==> src/rtl/fwd_hazard_unit.sv <==
// ID/EX forwarding-select and load-use stall unit for the 5-stage pipeline.
// Optional late WB->MEM store-data forwarding: FWD_HAZARD_STORE_LATE_FWD_EN.
module fwd_hazard_unit #(
    parameter int REG_ADDR_W = 5,
    parameter int LOAD_LAT   = 1,
    parameter int CNT_W      = 16
) (
    input  logic                  Clk,
    input  logic                  Rst_n,
    input  logic                  Flush,
    input  logic [REG_ADDR_W-1:0] ID_Rs,
    input  logic [REG_ADDR_W-1:0] ID_Rt,
    input  logic                  ID_UsesRs,
    input  logic                  ID_UsesRt,
    input  logic                  ID_IsStore,
    input  logic [REG_ADDR_W-1:0] EX_Rd,
    input  logic                  EX_RegWrite,
    input  logic                  EX_MemRead,
    input  logic [REG_ADDR_W-1:0] MEM_Rd,
    input  logic                  MEM_RegWrite,
    output logic                  Stall,
    output logic [1:0]            FwdA,
    output logic [1:0]            FwdB,
    output logic [1:0]            FwdSD,
    output logic [CNT_W-1:0]      StallCycles
);

    localparam logic [1:0] SEL_RF   = 2'b00;
    localparam logic [1:0] SEL_EXM  = 2'b01;
    localparam logic [1:0] SEL_MWB  = 2'b10;
    localparam logic [1:0] SEL_LATE = 2'b11;

    localparam logic [2:0] LAT_M1 = 3'(LOAD_LAT - 1);
    localparam bit         MULTI  = (LOAD_LAT > 1);

    typedef enum logic {
        S_IDLE,
        S_STALL
    } state_e;

    state_e           state_q, state_d;
    logic [2:0]       cnt_q, cnt_d;
    logic [1:0]       fwd_a_q, fwd_a_d;
    logic [1:0]       fwd_b_q, fwd_b_d;
    logic [1:0]       fwd_sd_q, fwd_sd_d;
    logic [CNT_W-1:0] cyc_q, cyc_d;

    logic rs_ex, rs_mem;
    logic rt_ex, rt_mem;
    logic detect;
    logic stall_c;
    logic [1:0] sel_a, sel_b, sel_sd;

    function automatic logic [1:0] pick(
        input logic ex_hit,
        input logic mem_hit
    );
        logic [1:0] r;
        r = SEL_RF;
        if (ex_hit) begin
            r = SEL_EXM;
        end else if (mem_hit) begin
            r = SEL_MWB;
        end
        return r;
    endfunction

    // Register $0 is hard-wired, so it never matches a producer.
    always_comb begin
        rs_ex  = EX_RegWrite  && (EX_Rd  == ID_Rs) && (EX_Rd  != '0);
        rt_ex  = EX_RegWrite  && (EX_Rd  == ID_Rt) && (EX_Rd  != '0);
        rs_mem = MEM_RegWrite && (MEM_Rd == ID_Rs) && (MEM_Rd != '0);
        rt_mem = MEM_RegWrite && (MEM_Rd == ID_Rt) && (MEM_Rd != '0);
    end

    always_comb begin
        sel_a  = SEL_RF;
        sel_b  = SEL_RF;
        sel_sd = SEL_RF;
        if (ID_UsesRs) begin
            sel_a = pick(rs_ex, rs_mem);
        end
        if (ID_UsesRt) begin
            sel_b = pick(rt_ex, rt_mem);
        end
        if (ID_IsStore) begin
            sel_sd = pick(rt_ex, rt_mem);
`ifdef FWD_HAZARD_STORE_LATE_FWD_EN
            if (EX_MemRead && rt_ex) begin
                sel_sd = SEL_LATE;
            end
`endif
        end
    end

    // Store data alone can be picked up late in MEM when the feature is on.
    always_comb begin
        detect = 1'b0;
        if (EX_MemRead) begin
`ifdef FWD_HAZARD_STORE_LATE_FWD_EN
            detect = (ID_UsesRs && rs_ex) ||
                     (ID_UsesRt && rt_ex);
`else
            detect = (ID_UsesRs && rs_ex) ||
                     ((ID_UsesRt || ID_IsStore) && rt_ex);
`endif
        end
    end

    always_comb begin
        state_d = state_q;
        cnt_d   = cnt_q;
        stall_c = 1'b0;
        if (Flush) begin
            state_d = S_IDLE;
            cnt_d   = '0;
        end else begin
            unique case (state_q)
                S_IDLE: begin
                    stall_c = detect;
                    if (detect && MULTI) begin
                        state_d = S_STALL;
                        cnt_d   = LAT_M1;
                    end
                end
                S_STALL: begin
                    stall_c = 1'b1;
                    if (cnt_q <= 3'd1) begin
                        state_d = S_IDLE;
                        cnt_d   = '0;
                    end else begin
                        cnt_d = cnt_q - 3'd1;
                    end
                end
                default: begin
                    state_d = S_IDLE;
                    cnt_d   = '0;
                end
            endcase
        end
    end

    always_comb begin
        fwd_a_d  = sel_a;
        fwd_b_d  = sel_b;
        fwd_sd_d = sel_sd;
        if (Flush || stall_c) begin
            fwd_a_d  = SEL_RF;
            fwd_b_d  = SEL_RF;
            fwd_sd_d = SEL_RF;
        end
    end

    always_comb begin
        cyc_d = cyc_q;
        if (stall_c && (cyc_q != '1)) begin
            cyc_d = cyc_q + CNT_W'(1);
        end
    end

    always_ff @(posedge Clk or negedge Rst_n) begin
        if (!Rst_n) begin
            state_q  <= S_IDLE;
            cnt_q    <= '0;
            fwd_a_q  <= SEL_RF;
            fwd_b_q  <= SEL_RF;
            fwd_sd_q <= SEL_RF;
            cyc_q    <= '0;
        end else begin
            state_q  <= state_d;
            cnt_q    <= cnt_d;
            fwd_a_q  <= fwd_a_d;
            fwd_b_q  <= fwd_b_d;
            fwd_sd_q <= fwd_sd_d;
            cyc_q    <= cyc_d;
        end
    end

    assign Stall       = Rst_n && stall_c;
    assign FwdA        = fwd_a_q;
    assign FwdB        = fwd_b_q;
    assign FwdSD       = fwd_sd_q;
    assign StallCycles = cyc_q;

endmodule

==> config.mk <==
export PLATFORM = ihp-sg13g2
export DESIGN_NAME = fwd_hazard_unit
export DESIGN_NICKNAME = d
export VERILOG_FILES = /design/src/rtl/fwd_hazard_unit.sv
export SDC_FILE = /design/constraint.sdc
export NUM_CORES = 1
export LEC_CHECK = 0
export BUFFER_PORTS_ARGS = -buffer_cell sg13g2_buf_4
export CAP_MARGIN = 15
export CORE_MARGIN = 20
export CORE_UTILIZATION = 55
export CTS_CLUSTER_SIZE = 7
export DETAILED_ROUTE_END_ITERATION = 8
export PLACE_DENSITY = 0.93
export SYNTH_ARGS = -nofsm -noshare
export SYNTH_HDL_FRONTEND = slang
export SYNTH_SLANG_ARGS = --single-unit
==> constraint.sdc <==
create_clock -name Clk -period 2.9 [get_ports Clk]
set_clock_uncertainty 0.2 [all_clocks]
set_input_delay 0.435 -clock Clk [delete_from_list [all_inputs] [get_ports Clk]]
set_output_delay 0.435 -clock Clk [all_outputs]
set_load 0.005 [all_outputs]
==> reports/metrics.cfg, run 1 <==
[clock_network]
clkLatencyLatePin_ps = 210
cts_max_path_buffers = 2
cts_max_level = 2
cts_root_buf = buf_2
cts_made_buffers = 5
hold_buffers = 0
clkTransAtPathRegs_ps = 70
cts_resized = 0
cts_setup_buffers = 0
clock-sinks = 26
cts_tree = built

[synthesis]
synth_area_um2 = 2590
synth-seq-cells = 26
ys_warn_count = 1
synth_area_per_cell_um2 = 18.0
synthFlopType = dfrbpq_1
synth.distinct_cells = 26
ys_seq_area_share_pct = 49.2
syn_inst = 144
syn_nets = 173

[power]
power_leakage_nw = 90.0
p_per_area_nw_per_um2 = 197
finalPower_uw = 665
ir_worst_vdd_mv = 1.20

[critical_path]
rr_startpoint = StallCycles[1]
crit_slowest_cell = o21ai_1
crit_path_frequent_cell = buf_4
cp-endpoint = Stall
cp_max_fo = 6
worstPathRequired_ps = 2270
critPathArrivalTime_ps = 1450
crit_chain = buf_4, xor2_1, nor3_1, a22oi_1, o21ai_1, and2_1, buf_4
startpoint = EX_Rd[3]
r2r-end = StallCycles[4]
crit_type = primary input to primary output
cp_slowest_stage_delay_ps = 260
ff2ff_path_depth = 7
start_kind = primary input
cp-end-kind = primary output
r2r_slack_ps = 1010

[cells_and_area]
syn_to_final_growth_pct = 30.3
n_antenna_cell = 0
instances_no_fill = 204
final_nets = 233
drive_gt1_share_pct = 27.9
fillers = 182
final_util_pct = 77.0

[die]
dieArea_um2 = 11800
initial_core_util_pct = 59.1
tapCellCount = 0
row_count = 17
core-area_um2 = 4380
dieWidth_um = 109
dieHeight_um = 109
pin_count = 52

[route]
num_vias = 1216
drc = 0
final_antenna_net_count = 0
first_pass_iters = 4
routed_wl_mm = 5.32
viasPerCell = 5.96
wl_per_cell_um = 26.1
drt_iter0_drc = 105

[sta]
worst_slew_pin_slew_ps = 295
hold_slack_ps = 111
layout_min_cycle_time_ps = 2080
hold_viol = 0
setup_viol = 0
drv_fanout = 0
slew_viol_final = 0
period_share_pct = 71.9
slew_headroom_pct = 88.3
max_freq_ghz = 0.480
rsz0062_at_grt = no
fin_setup_tns_ps = 0

[placement]
dpl.cell_count = 197
place_congestion = 0.547
hpwl_mm = 4.53
port_buffers = 51

[global_routing]
overflow = 0
grt_max_degree = 9
grt_pass1_wl_mm = 8.58
track_usage_pct = 6.63
antenna_found_initial = 0
grt_pass1_vias = 1287

[flow_run]
max_cap_violations = 0

[run_status]
status = finished, final reports clean

[worst_hold_path]
hold_class = register to register

sequential cells by signal (all words and copies together), names as in the netlist:
register / count
FwdA: 2
FwdSD: 2
state_q: 1
FwdB: 2
cnt_q: 3
StallCycles: 16
layout make-up:
cell class	instances	area, µm²	area share [%]
multi-input combinational	108	1220	36.3
clock inverter	2	10.9	0.323
clock buffer	5	45.4	1.35
timing repair buffer	57	784	23.3
sequential	26	1270	37.8
inverter	6	32.7	0.969
worst max-delay path, delay by kind of cell:
| kind | cells | cell delay, ps |
|---|---|---|
| buf+inv | 2 | 160 |
| xor+xnor | 1 | 110 |
| compound gates | 2 | 400 |
| simple gates | 2 | 350 |
through the flow:
| stage | setup slack [ps] | cell area (µm²) |
|---|---|---|
| floorplan | 1030 | 2590 |
| global placement | 875 | 3310 |
| detailed placement | 817 | 3310 |
| CTS | 810 | 3370 |
| global route | 740 | 3370 |
| finish | 816 | 3370 |
power by group:
part / total (mW) / internal (mW) / switching (mW)
logic: 0.0685 / 0.0388 / 0.0297
registers: 0.491 / 0.486 / 0.00531
clock network: 0.105 / 0.0367 / 0.0686
placed cells by master, fill, tap and decap left out, types with 2 or more instances in the layout:
cell type,instances
nor4_1,4
nor2b_1,2
buf_2,5
dfrbpq_1,26
xnor2_1,21
nor3_1,6
xor2_1,13
and2_1,9
o21ai_1,2
nand2b_1,4
buf_4,51
a21oi_1,5
buf_1,6
nand3_1,7
nand2_1,4
inv_1,8
nand4_1,12
nor2_1,7
and3_1,5
Yosys cell counts, drive strengths merged (4+ instances only):
cell	n	area, µm²
a21oi	5	45.4
and2	9	81.6
and3	6	76.2
buf	4	56.2
dfrbpq	26	1270
inv	6	32.7
nand2	4	29.0
nand2b	4	36.3
nand3	7	63.5
nand4	12	131
nor2	7	50.8
nor3	6	54.4
nor4	4	43.5
xnor2	21	305
xor2	13	189
logic make-up (layout without fill, tap and decap cells):
group	count (synthesis)	after routing	synth area share (%)
xor+xnor	34	34	19.1
mux	1	1	0.701
simple gates	64	64	24.2
buf+inv	10	70	3.44
flops	26	26	49.2
compound gates	9	9	3.36
worst min-delay path by stage:
stage                         start  slack [ps]  cells after the start         endpoint
CTS                 StallCycles[10]         110                      1  StallCycles[10]
floorplan                  cnt_q[2]          70                      2         cnt_q[2]
global route         StallCycles[5]         130                      1   StallCycles[5]
detailed placement  StallCycles[10]          90                      1  StallCycles[10]
finish              StallCycles[10]         110                      1  StallCycles[10]
global placement     StallCycles[8]          80                      1   StallCycles[8]
per-layer routing:
metal / wire, µm / part of all wire [%] / vias up / GRT usage [%]
Metal3: 2160 / 41 / 29 / 9.68
Metal1: - / - / 635 / -
Metal5: 5 / 0.094 / - / 0
Metal4: 136 / 2.6 / 2 / 0
Metal2: 3020 / 57 / 550 / 17.9
(Power assumes the default switching activity.)
==> inputs of run 2 (changes only) <==
--- a/config.mk
+++ b/config.mk
@@ -8,10 +8,10 @@
 export BUFFER_PORTS_ARGS = -buffer_cell sg13g2_buf_4
 export CAP_MARGIN = 15
 export CORE_MARGIN = 20
-export CORE_UTILIZATION = 55
+export CORE_UTILIZATION = 46
 export CTS_CLUSTER_SIZE = 7
 export DETAILED_ROUTE_END_ITERATION = 8
-export PLACE_DENSITY = 0.93
+export PLACE_DENSITY = 0.84
 export SYNTH_ARGS = -nofsm -noshare
 export SYNTH_HDL_FRONTEND = slang
 export SYNTH_SLANG_ARGS = --single-unit
==> constraint.sdc (replaced) <==
create_clock -name Clk -period 1.8 [get_ports Clk]
set_clock_uncertainty 0.2 [all_clocks]
set_input_delay 0.27 -clock Clk [delete_from_list [all_inputs] [get_ports Clk]]
set_output_delay 0.27 -clock Clk [all_outputs]
set_load 0.005 [all_outputs]
==> run 2 against run 1 <==
Against the previous run: sequential power grew 61%; power is 71% higher; wire length increased by 5.8%; critical endpoint unchanged; largest cell class unchanged.
==> reports/metrics.cfg, run 2 (synthesis gave the netlist of run 1 again) <==
[route]
drc = 0
final_antenna_net_count = 0
routed_wl_mm = 5.63
first_pass_iters = 4
wl_per_cell_um = 26.0
viasPerCell = 5.82
num_vias = 1264
drt_iter0_drc = 51

[global_routing]
overflow = 0
grt_max_degree = 9
grt_pass1_vias = 1335
grt_pass1_wl_mm = 8.76
antenna_found_initial = 0
track_usage_pct = 6.28

[cells_and_area]
layout_commonest_cell = buf_4
n_antenna_cell = 0
final_cell_area_um2 = 3520
syn_to_final_growth_pct = 36.0
drive_gt1_share_pct = 28.1
final_nets = 246
largest_reg_flops = 16
fillers = 259
layout_common_cells = buf_4 (58), dfrbpq_1 (26), xnor2_1 (21)

[critical_path]
critPathArrivalTime_ps = 1240
crit_slowest_cell = dlygate4sd3_1
crit_chain = dlygate4sd3_1, buf_4, nand3b_1, o21ai_1, buf_2, and2_1, buf_4
ff2ff_path_depth = 8
r2r-end = StallCycles[2]
cp-endpoint = Stall
startpoint = Flush
r2r_slack_ps = 220
crit_type = primary input to primary output
cp_slowest_stage_delay_ps = 360
crit_path_frequent_cell = buf_4
cp.depth = 7
start_kind = primary input
cp-end-kind = primary output
cp_max_fo = 5
crit_family = buffers and inverters
path_buf_inv = 4
worstPathRequired_ps = 1330
rr_startpoint = StallCycles[2]

[die]
initial_core_util_pct = 48.4
row_count = 19
dieWidth_um = 115
dieArea_um2 = 13200
pin_count = 52
core-area_um2 = 5340
dieHeight_um = 115
tapCellCount = 0

[clock_network]
clock-sinks = 26
clkTransAtPathRegs_ps = 50
cts_tree = built
cts_max_path_buffers = 2
cts_made_buffers = 5
clkLatencyLatePin_ps = 200
cts_root_buf = buf_4
cts_max_level = 2

[placement]
port_buffers = 51
place_congestion = 0.587
dpl_cell_area_um2 = 3370
hpwl_mm = 4.78

[power]
power_leakage_nw = 141
power_switching_share_pct = 15.5
clkPwrFrac_pct = 19.8
p_per_area_nw_per_um2 = 323
switchingPower_uw = 176
internal_power_uw = 960
ir_worst_vdd_mv = 3.50
power_frac_seq_pct = 69.5
p_comb_share_pct = 10.7

[sta]
worst_slew_pin_slew_ps = 221
hold_viol = 0
layout_min_cycle_time_ps = 1710
period_share_pct = 95.1
setup_viol = 0
max_freq_ghz = 0.584
fin_setup_tns_ps = 0
drv_fanout = 0
hold_slack_ps = 12.4
slew_headroom_pct = 91.2
slew_viol_final = 0

[worst_hold_path]
whs_path_depth = 2
min_from = EX_MemRead
hold_class = primary input to register

[flow_run]
max_cap_violations = 0

[run_status]
status = finished, final reports clean

## run 2: area by class of cell
| type | instances | area (µm²) | area share, % |
|---|---|---|---|
| clock inverter | 2 | 10.9 | 0.309 |
| timing repair buffer | 70 | 905 | 25.7 |
| sequential | 26 | 1270 | 36.2 |
| multi-input combinational | 108 | 1220 | 34.8 |
| clock buffer | 5 | 72.6 | 2.06 |
| inverter | 6 | 32.7 | 0.928 |
## run 2: per-stage QoR
stage / utilization [%] / instances / setup WS, ps / power [mW]
global route: 65.9 / 217 / -5.73 / 1.18
finish: 65.9 / 217 / 89.0 / 1.14
CTS: 64.7 / 211 / 52.5 / 1.14
floorplan: - / 144 / 215 / 0.843
global placement: 63.2 / 204 / 100 / 0.915
detailed placement: 63.2 / 204 / -31.5 / 0.920
## run 2: worst min-delay path by stage
stage / to / slack, ps
final: FwdA[0] / 10
after floorplan: cnt_q[2] / 70
after CTS: cnt_q[1] / 4
after global routing: FwdA[0] / 7
after global placement: StallCycles[5] / 80
after detailed placement: StallCycles[9] / 90
## run 2: metal layers
layer / GRT usage (%) / vias to the layer above / wire length (µm)
Metal2: 15.4 / 574 / 2910
Metal1: - / 666 / -
Metal4: 0.224 / 0 / 110
Metal5: 0 / - / 0
Metal3: 10.2 / 24 / 2610
## run 2: power groups by stage
stage                     Combinational [mW]  Sequential (mW)  Clock (mW)
after floorplan                       0.0372            0.806           0
after global placement                 0.115            0.800           0
after detailed placement               0.120            0.801           0
after CTS                              0.120            0.790       0.232
after global routing                   0.132            0.790       0.256
final                                  0.122            0.790       0.225
## run 2: what timing repair did
| action | CTS | global route |
|---|---|---|
| gates resized for setup | 0 | 0 |
| hold buffers | 0 | 1 |
| setup buffers | 0 | 5 |
| endpoints found under the setup margin | 0 | 3 |
| endpoints found under the hold margin | 0 | 1 |
==> inputs of run 3 (changes only) <==
==> config.mk (replaced) <==
export PLATFORM = ihp-sg13g2
export DESIGN_NAME = fwd_hazard_unit
export DESIGN_NICKNAME = d
export VERILOG_FILES = /design/src/rtl/fwd_hazard_unit.sv
export SDC_FILE = /design/constraint.sdc
export NUM_CORES = 1
export LEC_CHECK = 0
export CAP_MARGIN = 15
export CORE_MARGIN = 20
export CORE_UTILIZATION = 55
export CTS_CLUSTER_SIZE = 7
export DETAILED_ROUTE_END_ITERATION = 8
export DONT_BUFFER_PORTS = 1
export PLACE_DENSITY = 0.83
export SYNTH_ARGS = -nofsm -noshare
export SYNTH_HDL_FRONTEND = slang
export SYNTH_SLANG_ARGS = --single-unit
==> run 3 against run 2 <==
Against the previous run: register-to-register slack worse by 100 ps; via count down 16%; count of clock-buffer cells in the layout unchanged; combinational power down 49%; design area down 20%; hold slack better by 34 ps; sequential share of layout area up 9.0 points; global-route usage down 0.59 points; largest power group unchanged; highest routed layer unchanged.
==> reports/metrics.cfg, run 3 (synthesis gave the netlist of run 1 again) <==
[power]
finalPower_mw = 1.03
ir_worst_vdd_mv = 1.91
power_leakage_nw = 111
p_per_area_nw_per_um2 = 364

[die]
core-area_um2 = 4380
dieHeight_um = 109
pin_count = 52
tapCellCount = 0
initial_core_util_pct = 59.1
dieArea_um2 = 11800
row_count = 17
dieWidth_um = 109

[placement]
dpl_cell_area_um2 = 2600
port_buffers = 0
hpwl_mm = 3.77
place_congestion = 0.599
pre_cts_slack_ps = 75.0

[critical_path]
cp_max_fo = 8
worstPathRequired_ps = 1670
start_kind = register
critPathArrivalTime_ps = 1560
cp-end-kind = register
crit_type = register to register

[sta]
fin_setup_tns_ps = 0
setup_viol = 0
drv_fanout = 0
slew_headroom_pct = 91.2
worst_slack_ps = 117
worst_slew_pin_slew_ps = 221
period_share_pct = 93.5
hold_viol = 0
slew_viol_final = 0
max_freq_ghz = 0.594
layout_min_cycle_time_ps = 1680
rsz0062_at_grt = no

[global_routing]
track_usage_pct = 5.69
grt_max_degree = 27
grt_pass1_vias = 1060
grt_pass1_wl_mm = 7.35
antenna_found_initial = 0
overflow = 0

[route]
num_vias = 1065
wl_per_cell_um = 28.9
viasPerCell = 6.34
drt_iter0_drc = 46
dr_wl_metal4_um = 77
drc = 0
final_antenna_net_count = 0
first_pass_iters = 4
routed_wl_mm = 4.85
dr_wl_metal3_mm = 2.08
wl_metal2_mm = 2.70

[clock_network]
clkLatencyLatePin_ps = 210
clkTransAtPathRegs_ps = 80
cts_root_buf = buf_2
cts_made_buffers = 5
cts_tree = built
cts_max_level = 2
clock-sinks = 26
cts_max_path_buffers = 2

[cells_and_area]
n_antenna_cell = 0
fillers = 217
final_cell_area_um2 = 2830
layout_commonest_cell = dfrbpq_1
syn_to_final_growth_pct = 9.26
largest_reg_flops = 16
layout_common_cells = dfrbpq_1 (24), xnor2_1 (21), xor2_1 (13)
drive_gt1_share_pct = 6.55
final_nets = 197

[run_status]
status = finished, final reports clean

[flow_run]
max_cap_violations = 0

[worst_hold_path]
hold_class = primary input to register

run 3: cell types whose count changed in the layout (fill, tap and decap cells not counted), moves of 2 or more:
cell | before | now
buf_4 | 58 | 0
buf_2 | 2 | 7
dlygate4sd3_1 | 1 | 7
buf_1 | 14 | 11
dfrbpq_1 | 26 | 24
dfrbpq_2 | 0 | 2
run 3: timing repair:
action,CTS,global route
endpoints found under the hold margin,33,0
setup endpoints to repair,0,8
setup buffers,0,2
gates resized for setup,0,3
hold buffers,7,0
run 3: stage by stage:
step	hold slack, ps	cells	util (%)
floorplan	69.9	144	-
global placement	87.1	147	59.3
detailed placement	97.9	147	59.3
CTS	45.6	161	63.2
global route	29.3	168	64.5
finish	46.6	168	64.5
run 3: area by class of cell:
class | instances | area, µm² | share of cell area (%)
repair buffers | 21 | 236 | 8.34
multi-input cells | 108 | 1220 | 43.3
inverters | 6 | 32.7 | 1.16
clock inverters | 2 | 10.9 | 0.385
clock buffers | 5 | 45.4 | 1.60
flip-flops and latches | 26 | 1280 | 45.2
run 3: routing by layer:
layer	global-route usage, %	share of wire, %	vias up
Metal1	-	-	563
Metal2	14.8	56	488
Metal3	8.60	43	14
Metal4	0.161	1.6	0
Metal5	0	0	-
run 3: worst paths after layout:
path / end / slack [ps] / from / cells past startpoint
setup / recovery: StallCycles[4] / 120 / StallCycles[2] / 8
hold / removal: FwdA[1] / 50 / MEM_RegWrite / 3
setup reg to reg: StallCycles[4] / 120 / StallCycles[2] / 8
hold reg to reg: cnt_q[2] / 110 / cnt_q[2] / 2
max in group asynchronous: StallCycles[10] / 660 / Rst_n / 3
min in group asynchronous: StallCycles[1] / 590 / Rst_n / 3
run 3: where the power goes:
part           switching (mW)  internal [mW]  total [mW]
clock                   0.113         0.0592       0.172
sequential             0.0104          0.784       0.794
combinational          0.0283         0.0341      0.0624
total                   0.152          0.877        1.03
run 3: worst max-delay path, stage by stage, from the launching register on:
cell and delay (ps):
dfrbpq_1 250, and4_1 210, and3_1 150, and3_2 170
nand4_1 110, buf_1 150, buf_2 140, nand3_1 70
xnor2_1 90
